The PDK used here is IHP SG13G2 with a modified .lib file: the timing, capacitance and power values were changed, while the .lef, .gds and wire RC files are unchanged. All results below are for the modified .lib, and differ from what the original PDK gives.

===== config.mk =====
export PLATFORM = ihp-sg13g2
export DESIGN_NAME = pixel_write_engine
export DESIGN_NICKNAME = d
export VERILOG_FILES = /design/src/rtl/pixel_write_engine.sv
export SDC_FILE = /design/constraint.sdc
export NUM_CORES = 1
export LEC_CHECK = 0
export ABC_AREA = 1
export BUFFER_PORTS_ARGS = -buffer_cell sg13g2_buf_2
export CELL_PAD_IN_SITES_DETAIL_PLACEMENT = 0
export CELL_PAD_IN_SITES_GLOBAL_PLACEMENT = 1
export CORE_AREA = 25 25 161 231
export CTS_BUF_LIST = sg13g2_buf_8
export CTS_CLUSTER_SIZE = 4
export DETAILED_ROUTE_END_ITERATION = 7
export DIE_AREA = 0 0 186 256
export GPL_TIMING_DRIVEN = 0
export LIB_FILES = /design/modified/sg13g2_stdcell_typ_1p20V_25C.lib
export PLACE_DENSITY = 0.65
export SETUP_SLACK_MARGIN = 0.02
export SYNTH_ARGS = -nofsm -noshare
export SYNTH_HDL_FRONTEND = slang
export SYNTH_SLANG_ARGS = --single-unit

===== constraint.sdc =====
create_clock -name clk -period 2.2 [get_ports clk]
set_input_delay 0.33 -clock clk [delete_from_list [all_inputs] [get_ports clk]]
set_output_delay 0.33 -clock clk [all_outputs]
set_load 0.02 [all_outputs]

===== src/rtl/pixel_write_engine.sv =====
// ---------------------------------------------------------------------------
// pixel_write_engine
//
// Framebuffer write stage fed by the addressing engine. Each accepted command
// names one 12-bit pixel inside an 8-pixel group that is packed into three
// consecutive 32-bit words (96 bits). The engine read-modify-writes the one
// or two words that hold the pixel and then reopens the handshake.
//
// Ports:
//   clk          system clock, all state on the rising edge
//   rst_         asynchronous active-low reset
//   init_addr    word address of word 0 of the pixel group
//   addr_offset  pixel index k within the group (0-7)
//   in_color     12-bit pixel colour
//   in_rts       upstream has a command
//   in_rtr       engine can take a command (transfer = in_rts & in_rtr)
//   mem_en       memory request valid
//   mem_we       1 = write, 0 = read
//   mem_addr     request word address
//   mem_wdata    write data
//   mem_gnt      arbiter grant; request taken when mem_en & mem_gnt
//   mem_rdata    read data, valid the cycle after an accepted read
//   done         one-cycle pulse after the final write of a pixel
// ---------------------------------------------------------------------------
module pixel_write_engine (
  input  logic        clk,
  input  logic        rst_,
  input  logic [16:0] init_addr,
  input  logic [2:0]  addr_offset,
  input  logic [11:0] in_color,
  input  logic        in_rts,
  output logic        in_rtr,
  output logic        mem_en,
  output logic        mem_we,
  output logic [16:0] mem_addr,
  output logic [31:0] mem_wdata,
  input  logic        mem_gnt,
  input  logic [31:0] mem_rdata,
  output logic        done
);

  typedef enum logic [1:0] {
    IDLE  = 2'd0,
    READ  = 2'd1,
    WAIT  = 2'd2,
    WRITE = 2'd3
  } state_t;

  state_t      state;
  logic [2:0]  k_q;
  logic [11:0] color_q;
  logic        two_word_q;
  logic        word_idx_q;

  // Index (0..2) of the first group word touched by pixel k.
  function automatic logic [1:0] first_word(input logic [2:0] k);
    if (k < 3'd3)      return 2'd0;
    else if (k < 3'd6) return 2'd1;
    else               return 2'd2;
  endfunction

  // Merge: place the colour at bit 12k of the 96-bit group, then pick out
  // the 32-bit slice for the word currently being processed. Pixels that
  // straddle a word boundary simply contribute part of their field to each
  // of the two slices.
  logic [6:0]  shift;
  logic [95:0] grp_mask;
  logic [95:0] grp_data;
  logic [1:0]  grp_word;
  logic [31:0] word_mask;
  logic [31:0] word_data;
  logic [31:0] merged;

  always_comb begin
    shift     = {4'd0, k_q} * 7'd12;
    grp_mask  = {84'd0, 12'hFFF} << shift;
    grp_data  = {84'd0, color_q} << shift;
    grp_word  = first_word(k_q) + {1'b0, word_idx_q};
    word_mask = 32'd0;
    word_data = 32'd0;
    case (grp_word)
      2'd0: begin
        word_mask = grp_mask[31:0];
        word_data = grp_data[31:0];
      end
      2'd1: begin
        word_mask = grp_mask[63:32];
        word_data = grp_data[63:32];
      end
      default: begin
        word_mask = grp_mask[95:64];
        word_data = grp_data[95:64];
      end
    endcase
    merged = (mem_rdata & ~word_mask) | (word_data & word_mask);
  end

  // Control FSM. All memory-side outputs are registered so they stay put
  // while the arbiter withholds the grant. mem_rdata is only looked at in
  // WAIT, which is always the cycle right after the read was accepted.
  always_ff @(posedge clk or negedge rst_) begin
    if (!rst_) begin
      state      <= IDLE;
      in_rtr     <= 1'b1;
      mem_en     <= 1'b0;
      mem_we     <= 1'b0;
      mem_addr   <= 17'd0;
      mem_wdata  <= 32'd0;
      done       <= 1'b0;
      k_q        <= 3'd0;
      color_q    <= 12'd0;
      two_word_q <= 1'b0;
      word_idx_q <= 1'b0;
    end else begin
      done <= 1'b0;
      case (state)
        IDLE: begin
          if (in_rts) begin
            k_q        <= addr_offset;
            color_q    <= in_color;
            two_word_q <= (addr_offset == 3'd2) || (addr_offset == 3'd5);
            word_idx_q <= 1'b0;
            mem_addr   <= init_addr + {15'd0, first_word(addr_offset)};
            mem_en     <= 1'b1;
            mem_we     <= 1'b0;
            in_rtr     <= 1'b0;
            state      <= READ;
          end
        end
        READ: begin
          if (mem_gnt) begin
            mem_en <= 1'b0;
            state  <= WAIT;
          end
        end
        WAIT: begin
          mem_wdata <= merged;
          mem_en    <= 1'b1;
          mem_we    <= 1'b1;
          state     <= WRITE;
        end
        WRITE: begin
          if (mem_gnt) begin
            if (two_word_q && !word_idx_q) begin
              // Second half of a split pixel lives in the next word.
              word_idx_q <= 1'b1;
              mem_addr   <= mem_addr + 17'd1;
              mem_we     <= 1'b0;
              state      <= READ;
            end else begin
              mem_en <= 1'b0;
              mem_we <= 1'b0;
              in_rtr <= 1'b1;
              done   <= 1'b1;
              state  <= IDLE;
            end
          end
        end
        default: begin
          state <= IDLE;
        end
      endcase
    end
  end

endmodule


===== ihp-sg13g2_excerpts/config.mk =====
# Excerpt of ihp-sg13g2/config.mk
# The design's config.mk overrides what is set with ?=.
export DONT_USE_CELLS += \
sg13g2_lgcp_1 \
sg13g2_sighold \
sg13g2_slgcp_1 \
sg13g2_dfrbp_2
export IO_PLACER_V ?= Metal2
export IO_PLACER_H ?= Metal3
export CORE_MARGIN ?= 17.5
export PLACE_DENSITY ?= 0.65
export MIN_ROUTING_LAYER    ?= Metal2
export MAX_ROUTING_LAYER    ?= Metal5

===== ihp-sg13g2_excerpts/tech.lef =====
# Excerpt of ihp-sg13g2/lef/sg13g2_tech.lef
LAYER Metal1
  TYPE ROUTING ;
  DIRECTION HORIZONTAL ;
  PITCH 0.42 ;
  WIDTH 0.16 ;
END Metal1
LAYER Metal2
  TYPE ROUTING ;
  DIRECTION VERTICAL ;
  PITCH 0.48 ;
  WIDTH 0.20 ;
END Metal2
LAYER Metal3
  TYPE ROUTING ;
  DIRECTION HORIZONTAL ;
  PITCH 0.42 ;
  WIDTH 0.20 ;
END Metal3
LAYER Metal4
  TYPE ROUTING ;
  DIRECTION VERTICAL ;
  PITCH 0.48 ;
  WIDTH 0.20 ;
END Metal4
LAYER Metal5
  TYPE ROUTING ;
  DIRECTION HORIZONTAL ;
  PITCH 0.42 ;
  WIDTH 0.20 ;
END Metal5
# Excerpt of ihp-sg13g2/lef/sg13g2_stdcell.lef
SITE CoreSite
  CLASS CORE ;
  SIZE 0.48 BY 3.78 ;
END CoreSite

===== ihp-sg13g2_excerpts/setRC.tcl =====
# Excerpt of ihp-sg13g2/setRC.tcl
# kohm/um and pF/um, for estimates until the routed wires are extracted.
set_layer_rc -layer Metal2 -resistance 2.53519E-03 -capacitance 1.69121E-04
set_layer_rc -layer Metal3 -resistance 1.54329E-03 -capacitance 1.82832E-04
set_layer_rc -layer Metal4 -resistance 6.31424E-04 -capacitance 1.66454E-04
set_layer_rc -layer Metal5 -resistance 6.84051E-04 -capacitance 8.57431E-05
set_wire_rc -signal -resistance 2.07259E-03 -capacitance 1.73072E-04
set_wire_rc -clock -resistance 2.48603E-03 -capacitance 1.44812E-04

===== ihp-sg13g2_excerpts/modified/cells.lib =====
/* modified .lib: these are not the original PDK's values */
/* An excerpt, not the whole library; the values are the modified ones that the flow read. Cells:
   for some kinds of gate, the type with the most total area after synthesis of run 1. It also
   covers part of the worst setup path after layout of run 1. Delay tables are given for some arcs
   of that path, cut to the rows and columns near its slews and loads. Where several tables fit an
   arc's edges, the slowest sets its delay; tables that set no delay on this path are left out. The
   other tables are samples, cut to their first index points. Other cells, attributes and tables are
   omitted. */
/* /design/modified/sg13g2_stdcell_typ_1p20V_25C.lib (modified) */
library (sg13g2_stdcell_typ_1p20V_25C) {
  delay_model : table_lookup;
  capacitive_load_unit (1,pf);
  leakage_power_unit : "1pW";
  time_unit : "1ns";
  voltage_unit : "1V";
  nom_voltage : 1.2;
  power_lut_template (POWER_7x7ds1) {
    variable_1 : input_transition_time;
    variable_2 : total_output_net_capacitance;
  }
  lu_table_template (TIMING_DELAY_7x7ds1) {
    variable_1 : input_net_transition;
    variable_2 : total_output_net_capacitance;
  }
  power_lut_template (passive_POWER_7x1ds1) {
    variable_1 : input_transition_time;
  }
  cell (sg13g2_a21oi_1) {
    area : 9.072;
    cell_leakage_power : 57.2385;
    pin (Y) {
      direction : "output";
      function : "!((A1*A2)+B1)";
      timing () {
        related_pin : "A1";
        timing_sense : negative_unate;
        timing_type : combinational;
        cell_rise (TIMING_DELAY_7x7ds1) {
          index_1 ("0.0186, 0.0966");
          index_2 ("0.001, 0.0234, 0.039");
          values ( \
            "0.0478484, 0.182277, 0.274111", \
            "0.0741008, 0.215385, 0.307651" \
          );
        }
      }
    }
    pin (A1) {
      direction : "input";
      capacitance : 0.00283308;
    }
    pin (A2) {
      direction : "input";
      capacitance : 0.00286652;
    }
    pin (B1) {
      direction : "input";
      capacitance : 0.00270559;
    }
  }
  cell (sg13g2_and3_1) {
    area : 12.7008;
    cell_leakage_power : 57.1982;
    pin (X) {
      direction : "output";
      function : "(A*B*C)";
      timing () {
        related_pin : "A";
        timing_sense : positive_unate;
        timing_type : combinational;
        cell_rise (TIMING_DELAY_7x7ds1) {
          index_1 ("0.0186, 0.0966, 0.174");
          index_2 ("0.001, 0.0234");
          values ( \
            "0.0881024, 0.162198", \
            "0.119266, 0.193862", \
            "0.141952, 0.218052" \
          );
        }
      }
    }
    pin (A) {
      direction : "input";
      capacitance : 0.00286536;
    }
    pin (B) {
      direction : "input";
      capacitance : 0.00284128;
    }
    pin (C) {
      direction : "input";
      capacitance : 0.0028504;
    }
  }
  cell (sg13g2_buf_1) {
    area : 7.2576;
    cell_leakage_power : 77.2219;
    pin (X) {
      direction : "output";
      function : "A";
    }
    pin (A) {
      direction : "input";
      capacitance : 0.00230866;
    }
  }
  cell (sg13g2_buf_2) {
    area : 9.072;
    pin (X) {
      direction : "output";
      function : "A";
      timing () {
        related_pin : "A";
        timing_sense : positive_unate;
        timing_type : combinational;
        cell_rise (TIMING_DELAY_7x7ds1) {
          index_1 ("0.0966, 0.174, 0.3294, 0.6408");
          index_2 ("0.001, 0.0468");
          values ( \
            "0.0841576, 0.148251", \
            "0.10596, 0.171386", \
            "0.137513, 0.206745", \
            "0.180843, 0.258974" \
          );
        }
      }
    }
    pin (A) {
      direction : "input";
      capacitance : 0.00267165;
    }
  }
  cell (sg13g2_buf_4) {
    area : 14.5152;
    pin (X) {
      direction : "output";
      function : "A";
      timing () {
        related_pin : "A";
        timing_sense : positive_unate;
        timing_type : combinational;
        cell_rise (TIMING_DELAY_7x7ds1) {
          index_1 ("0.0186, 0.0966");
          index_2 ("0.001, 0.0936");
          values ( \
            "0.0637764, 0.131825", \
            "0.101306, 0.170419" \
          );
        }
      }
    }
    pin (A) {
      direction : "input";
      capacitance : 0.00377619;
    }
  }
  cell (sg13g2_dfrbpq_1) {
    area : 48.9888;
    cell_leakage_power : 285.889;
    pin (Q) {
      direction : "output";
      function : "IQ";
      timing () {
        related_pin : "CLK";
        timing_sense : non_unate;
        timing_type : rising_edge;
        cell_rise (TIMING_DELAY_7x7ds1) {
          index_1 ("0.0186, 0.0966");
          index_2 ("0.001, 0.0234");
          values ( \
            "0.146933, 0.208263", \
            "0.18225, 0.24412" \
          );
        }
      }
    }
    pin (CLK) {
      direction : "input";
      capacitance : 0.00213265;
      internal_power () {
        rise_power (passive_POWER_7x1ds1) {
          index_1 ("0.0186, 0.0966");
          values ( \
            "0.0100526, 0.00970106" \
          );
        }
      }
    }
    pin (D) {
      direction : "input";
      capacitance : 0.00109311;
    }
    pin (RESET_B) {
      direction : "input";
      capacitance : 0.00391673;
    }
    ff (IQ,IQN) {
      clear : "RESET_B'";
      clocked_on : "CLK";
      next_state : "D";
    }
  }
  cell (sg13g2_inv_1) {
    area : 5.4432;
    cell_leakage_power : 41.5821;
    pin (Y) {
      direction : "output";
      function : "!(A)";
      timing () {
        related_pin : "A";
        timing_sense : negative_unate;
        timing_type : combinational;
        cell_rise (TIMING_DELAY_7x7ds1) {
          index_1 ("0.0186, 0.0966, 0.174");
          index_2 ("0.001, 0.0234");
          values ( \
            "0.0199478, 0.08235", \
            "0.0386384, 0.123558", \
            "0.0479755, 0.156199" \
          );
        }
      }
      internal_power () {
        related_pin : "A";
        rise_power (POWER_7x7ds1) {
          index_1 ("0.0186, 0.0966");
          index_2 ("0.001, 0.0234");
          values ( \
            "0.00144245, 0.0018549", \
            "0.00144202, 0.00162531" \
          );
        }
      }
    }
    pin (A) {
      direction : "input";
      capacitance : 0.0029248;
    }
  }
  cell (sg13g2_mux2_1) {
    area : 18.144;
    cell_leakage_power : 152.73;
    pin (X) {
      direction : "output";
      function : "(!S*A0)+(S*A1)";
      timing () {
        related_pin : "A0";
        timing_sense : positive_unate;
        timing_type : combinational;
        cell_rise (TIMING_DELAY_7x7ds1) {
          index_1 ("0.0186, 0.0966");
          index_2 ("0.001, 0.0234, 0.039");
          values ( \
            "0.0451022, 0.0854183, 0.11076", \
            "0.0653764, 0.105882, 0.131279" \
          );
        }
      }
    }
    pin (A0) {
      direction : "input";
      capacitance : 0.00205761;
    }
    pin (A1) {
      direction : "input";
      capacitance : 0.00213461;
    }
    pin (S) {
      direction : "input";
      capacitance : 0.00373723;
    }
  }
  cell (sg13g2_nand3_1) {
    area : 9.072;
    cell_leakage_power : 58.4138;
    pin (Y) {
      direction : "output";
      function : "!(A*B*C)";
      timing () {
        related_pin : "C";
        timing_sense : negative_unate;
        timing_type : combinational;
        cell_rise (TIMING_DELAY_7x7ds1) {
          index_1 ("0.0186, 0.0966");
          index_2 ("0.001, 0.0234");
          values ( \
            "0.0197736, 0.0604133", \
            "0.0389048, 0.087943" \
          );
        }
      }
      internal_power () {
        related_pin : "C";
        rise_power (POWER_7x7ds1) {
          index_1 ("0.0186, 0.0966, 0.174");
          index_2 ("0.001, 0.0234");
          values ( \
            "0.00249136, 0.00250398", \
            "0.00226645, 0.00239096", \
            "0.00232989, 0.00233121" \
          );
        }
      }
    }
    pin (A) {
      direction : "input";
      capacitance : 0.0024766;
    }
    pin (B) {
      direction : "input";
      capacitance : 0.00258816;
    }
    pin (C) {
      direction : "input";
      capacitance : 0.00256209;
    }
  }
  cell (sg13g2_nor2_1) {
    area : 7.2576;
    cell_leakage_power : 35.6571;
    pin (Y) {
      direction : "output";
      function : "!(A+B)";
      timing () {
        related_pin : "A";
        timing_sense : negative_unate;
        timing_type : combinational;
        cell_rise (TIMING_DELAY_7x7ds1) {
          index_1 ("0.0186, 0.0966, 0.174");
          index_2 ("0.001, 0.0234");
          values ( \
            "0.0364947, 0.150438", \
            "0.0570812, 0.177515", \
            "0.0682672, 0.201141" \
          );
        }
      }
    }
    pin (A) {
      direction : "input";
      capacitance : 0.00273661;
    }
    pin (B) {
      direction : "input";
      capacitance : 0.00262715;
    }
  }
  cell (sg13g2_o21ai_1) {
    area : 9.072;
    cell_leakage_power : 51.9224;
    pin (Y) {
      direction : "output";
      function : "!((A1+A2)*B1)";
      timing () {
        related_pin : "B1";
        timing_sense : negative_unate;
        timing_type : combinational;
        when : "(!A1 * A2)";
        cell_fall (TIMING_DELAY_7x7ds1) {
          index_1 ("0.0186, 0.0966");
          index_2 ("0.001, 0.0234, 0.039");
          values ( \
            "0.0302272, 0.124167, 0.187788", \
            "0.0508055, 0.163256, 0.227835" \
          );
        }
      }
    }
    pin (A1) {
      direction : "input";
      capacitance : 0.00384357;
    }
    pin (A2) {
      direction : "input";
      capacitance : 0.00380828;
    }
    pin (B1) {
      direction : "input";
      capacitance : 0.00365898;
    }
  }
  cell (sg13g2_or2_1) {
    area : 9.072;
    cell_leakage_power : 57.4475;
    pin (X) {
      direction : "output";
      function : "(A+B)";
      timing () {
        related_pin : "A";
        timing_sense : positive_unate;
        timing_type : combinational;
        cell_rise (TIMING_DELAY_7x7ds1) {
          index_1 ("0.0186, 0.0966, 0.174");
          index_2 ("0.001, 0.0234");
          values ( \
            "0.038893, 0.0844153", \
            "0.064536, 0.110419", \
            "0.0810729, 0.127556" \
          );
        }
      }
    }
    pin (A) {
      direction : "input";
      capacitance : 0.00249344;
    }
    pin (B) {
      direction : "input";
      capacitance : 0.00232009;
    }
  }
}

# results with the modified .lib
## Use of the excerpt's cells after synthesis of run 1

Instances and area:

| library cell | count | area (µm²) |
|---|---|---|
| dfrbpq_1 | 72 | 3527.2 |
| nand3_1 | 100 | 907.2 |
| inv_1 | 103 | 560.6 |
| o21ai_1 | 54 | 489.9 |
| a21oi_1 | 37 | 335.7 |
| nor2_1 | 34 | 246.8 |
| and3_1 | 16 | 203.2 |
| buf_1 | 22 | 159.7 |
| buf_4 | 3 | 43.5 |
| buf_2 | 3 | 27.2 |
| mux2_1 | 1 | 18.1 |
| or2_1 | 2 | 18.1 |
| other types (14) | 188 | 1618.4 |
| all cells | 635 | 8155.7 |

## Slew, load and delay along the final worst setup path of run 1

With extracted wires. A load is pins plus wire; the timer also models wire resistance, so a delay can differ from the table's value at that load.

- Path kind: reg2reg
- Clock arrival at the launching flip-flop: 0.2000 ns

Arcs:

| library cell | arc | edge in and out | wire delay to the input (ns) | slew at the input (ns) | fanout | load capacitance (pF) | arc delay (ns) | output arrival (ns) |
|---|---|---|---|---|---|---|---|---|
| dfrbpq_1 | CLK->Q | rise->rise | 0.0000 | 0.0264 | 4 | 0.0164 | 0.1926 | 0.3926 |
| nand2_1 | B->Y | rise->fall | 0.0002 | 0.0702 | 1 | 0.0030 | 0.0380 | 0.4308 |
| buf_1 | A->X | fall->fall | 0.0000 | 0.0239 | 3 | 0.0199 | 0.0911 | 0.5219 |
| buf_1 | A->X | fall->fall | 0.0003 | 0.0627 | 8 | 0.0412 | 0.1498 | 0.6720 |
| inv_1 | A->Y | fall->rise | 0.0002 | 0.1192 | 2 | 0.0076 | 0.0682 | 0.7403 |
| buf_4 | A->X | rise->rise | 0.0000 | 0.0534 | 3 | 0.0190 | 0.0937 | 0.8340 |
| buf_1 | A->X | rise->rise | 0.0004 | 0.0328 | 8 | 0.0485 | 0.1720 | 1.0064 |
| buf_2 | A->X | rise->rise | 0.0009 | 0.1821 | 3 | 0.0295 | 0.1482 | 1.1554 |
| buf_1 | A->X | rise->rise | 0.0001 | 0.0658 | 8 | 0.0486 | 0.1850 | 1.3406 |
| nand3_1 | B->Y | rise->fall | 0.0008 | 0.1826 | 1 | 0.0039 | 0.0745 | 1.4160 |
| nand3_1 | C->Y | fall->rise | 0.0000 | 0.0473 | 1 | 0.0045 | 0.0337 | 1.4497 |
| o21ai_1 | B1->Y | rise->fall | 0.0000 | 0.0337 | 1 | 0.0039 | 0.0469 | 1.4966 |
| inv_1 | A->Y | fall->rise | 0.0000 | 0.0533 | 1 | 0.0018 | 0.0310 | 1.5276 |

- Data arrival time: 1.5276 ns
- Data required time: 2.2947 ns
- Slack: 0.7671 ns

# results with the modified .lib
==> results of run 1 <==
through the flow:
stage	setup WS [ns]	area, um2	util, %	total power [mW]	hold slack [ns]
4_1_cts	0.729	9940	36.0	6.83	0.239
5_1_grt	0.618	9940	36.0	7.26	0.253
2_1_floorplan	0.973	8160	-	4.52	0.236
3_3_place_gp	0.715	9240	33.5	5.62	0.233
6_report	0.767	9940	36.0	6.75	0.235
3_5_place_dp	0.705	9490	34.4	5.79	0.232
power by group through the flow:
stage | registers (mW) | clock network [mW] | logic, mW
2_1_floorplan | 2.84 | 0 | 1.68
3_3_place_gp | 2.64 | 0 | 2.98
3_5_place_dp | 2.65 | 0 | 3.14
4_1_cts | 2.64 | 1.04 | 3.15
5_1_grt | 2.69 | 1.08 | 3.49
6_report | 2.63 | 1.01 | 3.10
worst max-delay path, cell delays in order, from the launching register on:
cell and delay, ns:
dfrbpq_1 0.19, nand2_1 0.04, buf_1 0.09, buf_1 0.15
inv_1 0.07, buf_4 0.09, buf_1 0.17, buf_2 0.15
buf_1 0.19, nand3_1 0.07, nand3_1 0.03, o21ai_1 0.05
inv_1 0.03
layout by cell type (no fill, tap or decap):
master,n
nor2_2,5
nor2b_1,5
buf_1,56
nor2b_2,2
buf_2,123
buf_8,17
nand2b_2,2
and3_1,16
nor3_1,5
mux2_1,1
a221oi_1,1
nand2_1,99
dfrbpq_1,72
a21oi_1,37
a21o_1,4
or2_1,2
o21ai_1,54
nor2_1,34
buf_4,3
nor3_2,1
nand2_2,8
nand2b_1,37
inv_1,111
nand4_1,13
inv_2,3
nand3_1,100
inv_4,3
cell families after synthesis:
kind of cell           count (synthesis)
AO/OA/AOI/OAI                         96
buffers and inverters                137
flip-flops                            72
multiplexers                           1
AND/OR/NAND/NOR                      329
area by class of cell:
class | count | area, um2
plain buffers | 28 | 230
clock buffers | 17 | 401
clock inverters | 8 | 43.5
fillers | 1883 | 17700
inverters | 109 | 615
multi-input cells | 426 | 3780
flip-flops and latches | 72 | 3530
repair buffers | 154 | 1340
layer usage:
layer	part of all wire, %	vias up	track usage, %
Metal1	-	2468	-
Metal5	0	-	0
Metal2	53	2135	17.4
Metal3	42	134	9.92
Metal4	4.6	0	0.384
final timing paths:
path / to / startpoint / slack [ns] / cells after the start
worst max-delay path: mem_addr[6]$_DFFE_PN0P_ / state[0]$_DFFE_PN0P_ / 0.77 / 12
max in group asynchronous: mem_wdata[24]$_DFFE_PN0P_ / rst_ / 1.12 / 5
worst max register to register: mem_addr[6]$_DFFE_PN0P_ / state[0]$_DFFE_PN0P_ / 0.77 / 12
worst min register to register: mem_en$_DFFE_PN0P_ / mem_en$_DFFE_PN0P_ / 0.24 / 2
worst min-delay path: mem_en$_DFFE_PN0P_ / mem_en$_DFFE_PN0P_ / 0.24 / 2
min in group asynchronous: mem_addr[9]$_DFFE_PN0P_ / rst_ / 0.56 / 3
state kept, by name, summed over array words and instances (netlist names):
name        cells
mem_wdata      32
mem_addr       17
color_q        12
k_q             3
state           2
done            1
in_rtr          1
mem_en          1
mem_we          1
two_word_q      1
word_idx_q      1
==> impl_metrics.env, run 1 <==
export IMPL_syn_inst=635
export IMPL_ys_top_cells_by_count="inv_1, nand3_1, nand2_1"
export IMPL_port_buffers=120
export IMPL_ctsHoldBuffers=0
export IMPL_grt_pass1_vias=4789
export IMPL_worst_pin_slew_ns=0.354
export IMPL_drtPass1Iterations=4
export IMPL_die_x_um=186
export IMPL_cts_buffer_depth=2
export IMPL_wl_metal3_um=9910
export IMPL_pin_count=121
export IMPL_slew_headroom_pct=85.9
export IMPL_p_sw_mw=2.50
export IMPL_synth_nets=703
export IMPL_power_density_mw_per_mm2=680
export IMPL_avgSynthCellArea_um2=12.8
export IMPL_grt_usage_pct=6.74
export IMPL_final_cells=814
export IMPL_max_freq_mhz=698
export IMPL_fin_crit_sh_pct=65.1
export IMPL_vias_per_cell=5.82
export IMPL_yosysTopAreaCell="dfrbpq_1"
export IMPL_ir_drop_mv=19.7
export IMPL_power_leakage_nw=564
export IMPL_drv_fanout=1
export IMPL_cts_setup_buffers=0
export IMPL_start_util_pct=29.5
export IMPL_final_setup_tns_ns=0
export IMPL_antenna_found_initial=0
export IMPL_cts_tree="built"
export IMPL_cp_required_ns=2.29
export IMPL_drv_slew=0
export IMPL_tap_cells=0
export IMPL_rsz0062_at_grt="no"
export IMPL_synth_compound_area_share_pct=10.9
export IMPL_place_inst=789
export IMPL_rows=54
export IMPL_synth_seq_cells=72
export IMPL_violations="fanout limit"
export IMPL_path_clk_slew_ns=0.03
export IMPL_startpoint_type="register"
export IMPL_pwr_share_seq_pct=39.0
export IMPL_p_int_mw=4.25
export IMPL_grt_max_degree=17
export IMPL_nets=876
export IMPL_clockPowerShare_pct=15.0
export IMPL_drt_iter0_drc=203
export IMPL_seq_area_frac_synth_pct=43.2
export IMPL_synth_comb_area_leader="simple AND/OR/NAND/NOR gates"
export IMPL_dieArea_mm2=0.0476
export IMPL_insertion_delay_ns=0.20
export IMPL_synthTopCellsByArea="dfrbpq_1, nand3_1, nand2_1"
export IMPL_h_tree_depth=4
export IMPL_worst_setup_path_type="register to register"
export IMPL_grt_pass1_wl_um=34600
export IMPL_coreArea_mm2=0.0276
export IMPL_min_period_ns=1.43
export IMPL_cts_made_buffers=17
export IMPL_cts_sink_count=72
export IMPL_arrival_ns=1.53
export IMPL_drive_gt1_share_pct=20.5
export IMPL_swShare_pct=37.0
export IMPL_worstSetupEndpointType="register"
export IMPL_diodes=0
export IMPL_hpwl_um=20300
export IMPL_place_congestion=0.568
export IMPL_hp_class="register to register"
export IMPL_drcViolationCount=0
export IMPL_hold_viol_final=0
export IMPL_synth_area_mm2=0.00816
export IMPL_wl_um=23600
export IMPL_vias=4737
export IMPL_overflow=0
export IMPL_wl_metal4_um=1090
export IMPL_synth_distinct_cells=26
export IMPL_wl_per_cell_um=29.0
export IMPL_power_frac_comb_pct=46.0
export IMPL_ys_warn_count=1
export IMPL_synth_top_cell_area_share_pct=43.2
export IMPL_fin_skew_ns=0.00516
export IMPL_setup_viol=0
export IMPL_max_cap_viol_count=0
export IMPL_syn_to_final_growth_pct=21.8
export IMPL_synth_simple_area_share_pct=35.2
export IMPL_ant_nets=0
export IMPL_synth_area_mux_share_pct=0.222
export IMPL_cts_root_buf="buf_8"
export IMPL_die_h_um=256
export IMPL_yosysMostFrequentCell="inv_1"
export IMPL_synth_xor_area_share_pct=0
export IMPL_drt_metal2_wl_um=12600
export IMPL_cp_max_fo=8
export IMPL_status="finished, violations left"
export IMPL_synthFlopType="dfrbpq_1"
export IMPL_cts_resized=0
Power figures use the tool's default switching activity.
==> run 2: changes to the inputs <==
clock period = 1.35 ns   (was 2.2 ns; I/O delays follow)
# results with the modified .lib
==> impl_metrics.env, run 2 (synthesized netlist as in run 1, its figures left out) <==
export IMPL_status="finished, violations left"
export IMPL_violations="fanout limit"
export IMPL_tap_cells=0
export IMPL_max_freq_mhz=745
export IMPL_max_cap_viol_count=0
export IMPL_largest_reg_flops=32
export IMPL_final_common_cell="buf_2"
export IMPL_diodes=0
export IMPL_top_regs="mem_wdata x32, mem_addr x17, color_q x12"
export IMPL_worstSetupEndpointType="register"
export IMPL_regMostFlops="mem_wdata"
export IMPL_place_congestion=0.568
export IMPL_start_util_pct=29.5
export IMPL_coreArea_mm2=0.0276
export IMPL_p_total_mw=11.2
export IMPL_ant_nets=0
export IMPL_mostFrequentLayoutCells="buf_2, inv_1, nand3_1, nand2_1, dfrbpq_1"
export IMPL_drive_gt1_share_pct=22.5
export IMPL_drcViolationCount=0
export IMPL_path_clk_slew_ns=0.03
export IMPL_r2r_start="mem_addr[0]$_DFFE_PN0P_"
export IMPL_worst_pin_slew_ns=0.370
export IMPL_place_area_mm2=0.00949
export IMPL_wl_um=23800
export IMPL_worst_setup_path_type="register to register"
export IMPL_rsz0062_at_grt="yes"
export IMPL_cp_slowest_cell="dfrbpq_2"
export IMPL_drtPass1Iterations=4
export IMPL_cp_max_fo=5
export IMPL_min_period_ns=1.34
export IMPL_power_leakage_nw=559
export IMPL_die_h_um=256
export IMPL_final_setup_tns_ns=0
export IMPL_hp_class="input pin to register"
export IMPL_grt_max_degree=17
export IMPL_max_stage_delay_ns=0.19
export IMPL_cts_buffer_depth=2
export IMPL_slew_headroom_pct=85.3
export IMPL_r2r_slack_ns=0.007
export IMPL_antenna_found_initial=0
export IMPL_fin_crit_sh_pct=99.5
export IMPL_grt_usage_pct=6.75
export IMPL_h_tree_depth=4
export IMPL_cp_num_buf_inv=1
export IMPL_path_cells="nand3_1, nor2_2, nand3_1, nand2b_2, nor2_2, nand3_1, nand2b_2, nor2_2, nand3_1, nor2_2, nand2_2, or2_1, nand3_1, nand2_2, inv_2, nand2_2, nand2_2"
export IMPL_vias=4817
export IMPL_drv_slew=0
export IMPL_hold_viol_final=0
export IMPL_path_delay_family="simple AND/OR/NAND/NOR gates"
export IMPL_pin_count=121
export IMPL_die_x_um=186
export IMPL_wl_per_cell_um=28.7
export IMPL_grt_pass1_wl_um=34600
export IMPL_fin_util_pct=36.6
export IMPL_hold_depth=3
export IMPL_hpwl_um=20300
export IMPL_dieArea_mm2=0.0476
export IMPL_cts_root_buf="buf_8"
export IMPL_power_density_mw_per_mm2=1110
export IMPL_final_area_mm2=0.0101
export IMPL_drt_iter0_drc=218
export IMPL_ir_drop_mv=29.9
export IMPL_hold_path_startpoint="in_color[0]"
export IMPL_insertion_delay_ns=0.20
export IMPL_crit_path_frequent_cell="nand3_1"
export IMPL_arrival_ns=1.44
export IMPL_r2r_end="mem_addr[16]$_DFFE_PN0P_"
export IMPL_reg2reg_depth=17
export IMPL_cts_tree="built"
export IMPL_setup_viol=0
export IMPL_grt_pass1_vias=4793
export IMPL_min_to="color_q[0]$_DFFE_PN0P_"
export IMPL_fin_skew_ns=0.00713
export IMPL_syn_to_final_growth_pct=24.1
export IMPL_cts_made_buffers=17
export IMPL_rows=54
export IMPL_drv_fanout=1
export IMPL_vias_per_cell=5.79
export IMPL_ctsHoldBuffers=0
export IMPL_overflow=0
export IMPL_cts_sink_count=72
export IMPL_port_buffers=120
export IMPL_nets=894
export IMPL_startpoint_type="register"
export IMPL_cp_required_ns=1.45
## run 2: changes by cell type in the layout (fill, tap and decap cells not counted)
cell and delta:
nor3_2 +1, dfrbpq_1 -3, inv_2 +2, buf_2 +10
nor3_1 -1, dfrbpq_2 +3, inv_1 -2, a21oi_1 -1
nor2_1 -1, nor2_2 +1, a21oi_2 +1, buf_1 +6
buf_4 +2
## run 2: worst max-delay path by stage
stage	startpoint	cells past startpoint	end
6_report	mem_addr[0]$_DFFE_PN0P_	17	mem_addr[16]$_DFFE_PN0P_
5_1_grt	mem_addr[0]$_DFFE_PN0P_	17	mem_addr[16]$_DFFE_PN0P_
4_1_cts	state[0]$_DFFE_PN0P_	12	mem_addr[6]$_DFFE_PN0P_
3_5_place_dp	state[0]$_DFFE_PN0P_	12	mem_addr[6]$_DFFE_PN0P_
3_3_place_gp	addr_offset[2]	17	mem_addr[16]$_DFFE_PN0P_
2_1_floorplan	mem_addr[1]$_DFFE_PN0P_	17	mem_addr[16]$_DFFE_PN0P_
## run 2: report_power, final
part / internal [mW] / total [mW] / switching [mW]
combinational: 2.13 / 5.25 / 3.12
sequential: 3.88 / 4.30 / 0.414
clock: 1.07 / 1.65 / 0.576
total: 7.08 / 11.2 / 4.11
## run 2: tightest hold or removal path, cell delays in order
cell	delay, ns
buf_2	0.05
nor2_1	0.05
a21oi_1	0.03
## run 2: final cells by class
cell class	instances	area [um2]
clock buffer	17	401
sequential	72	3530
multi-input combinational	426	3800
buffer	28	232
fill	1889	17500
inverter	109	619
clock inverter	8	43.5
timing repair buffer	172	1500
## run 2: what timing repair did
action / 4_1_cts / 5_1_grt
gates resized for setup: 4 / 16
pin swaps: 1 / 9
setup endpoints to repair: 9 / 44
setup buffers: 1 / 17
## run 2: per-layer routing
layer / part of all wire [%] / wire length, um / vias up / track usage [%]
Metal3: 42 / 9990 / 142 / 9.93
Metal2: 53 / 12700 / 2168 / 17.4
Metal4: 4.7 / 1110 / 0 / 0.384
Metal1: - / - / 2507 / -
Metal5: 0 / 0 / - / 0
## run 2: per-stage QoR
stage,instances,hold WS (ns),setup slack (ns)
floorplan,635,0.236,0.162
global placement,755,0.233,-0.00764
detailed placement,789,0.232,-0.103
CTS,815,0.145,0.0266
global route,832,0.144,-0.122
finish,832,0.164,0.00695
==> run 3: changes to the inputs <==
CAP_MARGIN = 5   (was default)
PLACE_DENSITY = default   (was 0.65)
PLACE_DENSITY_LB_ADDON = 0.12   (was default)
# results with the modified .lib
==> impl_metrics.env, run 3 (synthesized netlist as in run 1, its figures left out) <==
export IMPL_cp_required_ns=1.45
export IMPL_final_area_mm2=0.0101
export IMPL_ctsHoldBuffers=0
export IMPL_ant_nets=0
export IMPL_fill_cells=1910
export IMPL_hold_viol_final=0
export IMPL_tap_cells=0
export IMPL_violations="fanout limit"
export IMPL_startpoint_type="register"
export IMPL_drv_fanout=1
export IMPL_ir_drop_mv=17.3
export IMPL_coreArea_mm2=0.0276
export IMPL_pin_count=121
export IMPL_final_common_cell="buf_2"
export IMPL_vias=4796
export IMPL_top_regs="mem_wdata x32, mem_addr x17, color_q x12"
export IMPL_min_period_ns=1.32
export IMPL_setup_ws_ns=0.0316
export IMPL_fin_crit_sh_pct=97.7
export IMPL_fin_skew_ns=0.00678
export IMPL_drv_slew=0
export IMPL_diodes=0
export IMPL_h_tree_depth=4
export IMPL_max_freq_mhz=758
export IMPL_grt_pass1_vias=4739
export IMPL_mostFrequentLayoutCells="buf_2, inv_1, nand3_1, nand2_1, dfrbpq_1"
export IMPL_fin_util_pct=36.6
export IMPL_port_buffers=120
export IMPL_vias_per_cell=5.76
export IMPL_wl_um=23700
export IMPL_pre_cts_ws_ns=-0.0792
export IMPL_grt_usage_pct=6.76
export IMPL_cts_made_buffers=17
export IMPL_drcViolationCount=0
export IMPL_status="finished, violations left"
export IMPL_r2r_start="mem_addr[2]$_DFFE_PN0P_"
export IMPL_hold_ws_ns=0.152
export IMPL_worstSetupEndpointType="register"
export IMPL_regMostFlops="mem_wdata"
export IMPL_hold_path_startpoint="mem_gnt"
export IMPL_power_leakage_nw=558
export IMPL_drt_iter0_drc=246
export IMPL_overflow=0
export IMPL_hp_class="input pin to register"
export IMPL_largest_reg_flops=32
export IMPL_grt_max_degree=17
export IMPL_dieArea_mm2=0.0476
export IMPL_arrival_ns=1.42
export IMPL_rows=54
export IMPL_antenna_found_initial=0
export IMPL_power_density_mw_per_mm2=1100
export IMPL_cts_root_buf="buf_8"
export IMPL_syn_to_final_growth_pct=24.1
export IMPL_setup_viol=0
export IMPL_cts_tree="built"
export IMPL_wl_per_cell_um=28.5
export IMPL_worst_pin_slew_ns=0.368
export IMPL_nets=894
export IMPL_worst_setup_path_type="register to register"
export IMPL_hpwl_um=20000
export IMPL_max_cap_viol_count=0
export IMPL_path_clk_slew_ns=0.03
export IMPL_final_setup_tns_ns=0
export IMPL_drtPass1Iterations=4
export IMPL_cts_sink_count=72
export IMPL_cp_startpoint="mem_addr[2]$_DFFE_PN0P_"
export IMPL_drive_gt1_share_pct=22.2
export IMPL_insertion_delay_ns=0.21
export IMPL_grt_pass1_wl_um=34500
export IMPL_die_x_um=186
export IMPL_rsz0062_at_grt="yes"
export IMPL_cp_max_fo=4
export IMPL_slew_headroom_pct=85.3
export IMPL_die_h_um=256
export IMPL_start_util_pct=29.5
export IMPL_place_congestion=0.545
export IMPL_place_area_mm2=0.00950
export IMPL_cts_buffer_depth=2
[run 3: changes by cell type in the layout (fill, tap and decap cells not counted)]
cell / previous run / this run
a21oi_1: 36 / 35
buf_1: 62 / 65
buf_2: 133 / 130
a21oi_2: 1 / 2
[run 3: final timing paths]
| kind | endpoint | slack (ns) | cells past startpoint |
|---|---|---|---|
| worst min register to register | mem_we$_DFFE_PN0P_ | 0.25 | 2 |
| worst max register to register | mem_addr[16]$_DFFE_PN0P_ | 0.03 | 17 |
| worst max-delay path | mem_addr[16]$_DFFE_PN0P_ | 0.03 | 17 |
| min in group asynchronous | mem_we$_DFFE_PN0P_ | 0.50 | 3 |
| worst min-delay path | done$_DFF_PN0_ | 0.15 | 3 |
| max in group asynchronous | mem_wdata[13]$_DFFE_PN0P_ | 0.55 | 4 |
[run 3: worst max-delay path: stages, from the launching register on]
cell and delay [ns]:
dfrbpq_2 0.18, nand3_1 0.09, nor2_2 0.07, nand3_1 0.08, nand2b_2 0.09, nor2_2 0.06
nand3_1 0.07, nand2b_2 0.09, nor2_2 0.06, nand3_1 0.11, nor2_2 0.09, nand2_2 0.04
or2_1 0.07, nand3_1 0.02, nand2_2 0.03, inv_2 0.03, nand2_2 0.03, nand2_2 0.01
[run 3: layer usage]
metal   up-vias  GRT usage, %  routed length [um]
Metal1     2492             -                   -
Metal2     2184          17.9               13000
Metal3      120          9.82                9850
Metal4        0         0.103                 797
Metal5        -             0                   0
[run 3: what timing repair did]
item / 4_1_cts / 5_1_grt
pin swaps: 0 / 6
setup buffers: 0 / 17
endpoints found under the setup margin: 9 / 39
resized for setup: 3 / 17
[run 3: area by class of cell]
class	instances	area (um2)	area share, %
sequential	72	3530	34.9
buffer	28	232	2.29
timing repair buffer	172	1490	14.7
clock buffer	17	401	3.96
clock inverter	8	43.5	0.430
inverter	109	619	6.11
multi-input combinational	426	3800	37.6
[run 3: power by group]
group | total (mW) | switching (mW) | internal [mW]
registers | 4.30 | 0.417 | 3.88
logic | 5.18 | 3.08 | 2.10
clock network | 1.65 | 0.581 | 1.07
[run 3: through the flow]
stage | instances | total power, mW
after floorplan | 635 | 7.37
after global placement | 755 | 9.18
after detailed placement | 790 | 9.43
after CTS | 815 | 11.1
after global routing | 832 | 12.0
final | 832 | 11.1
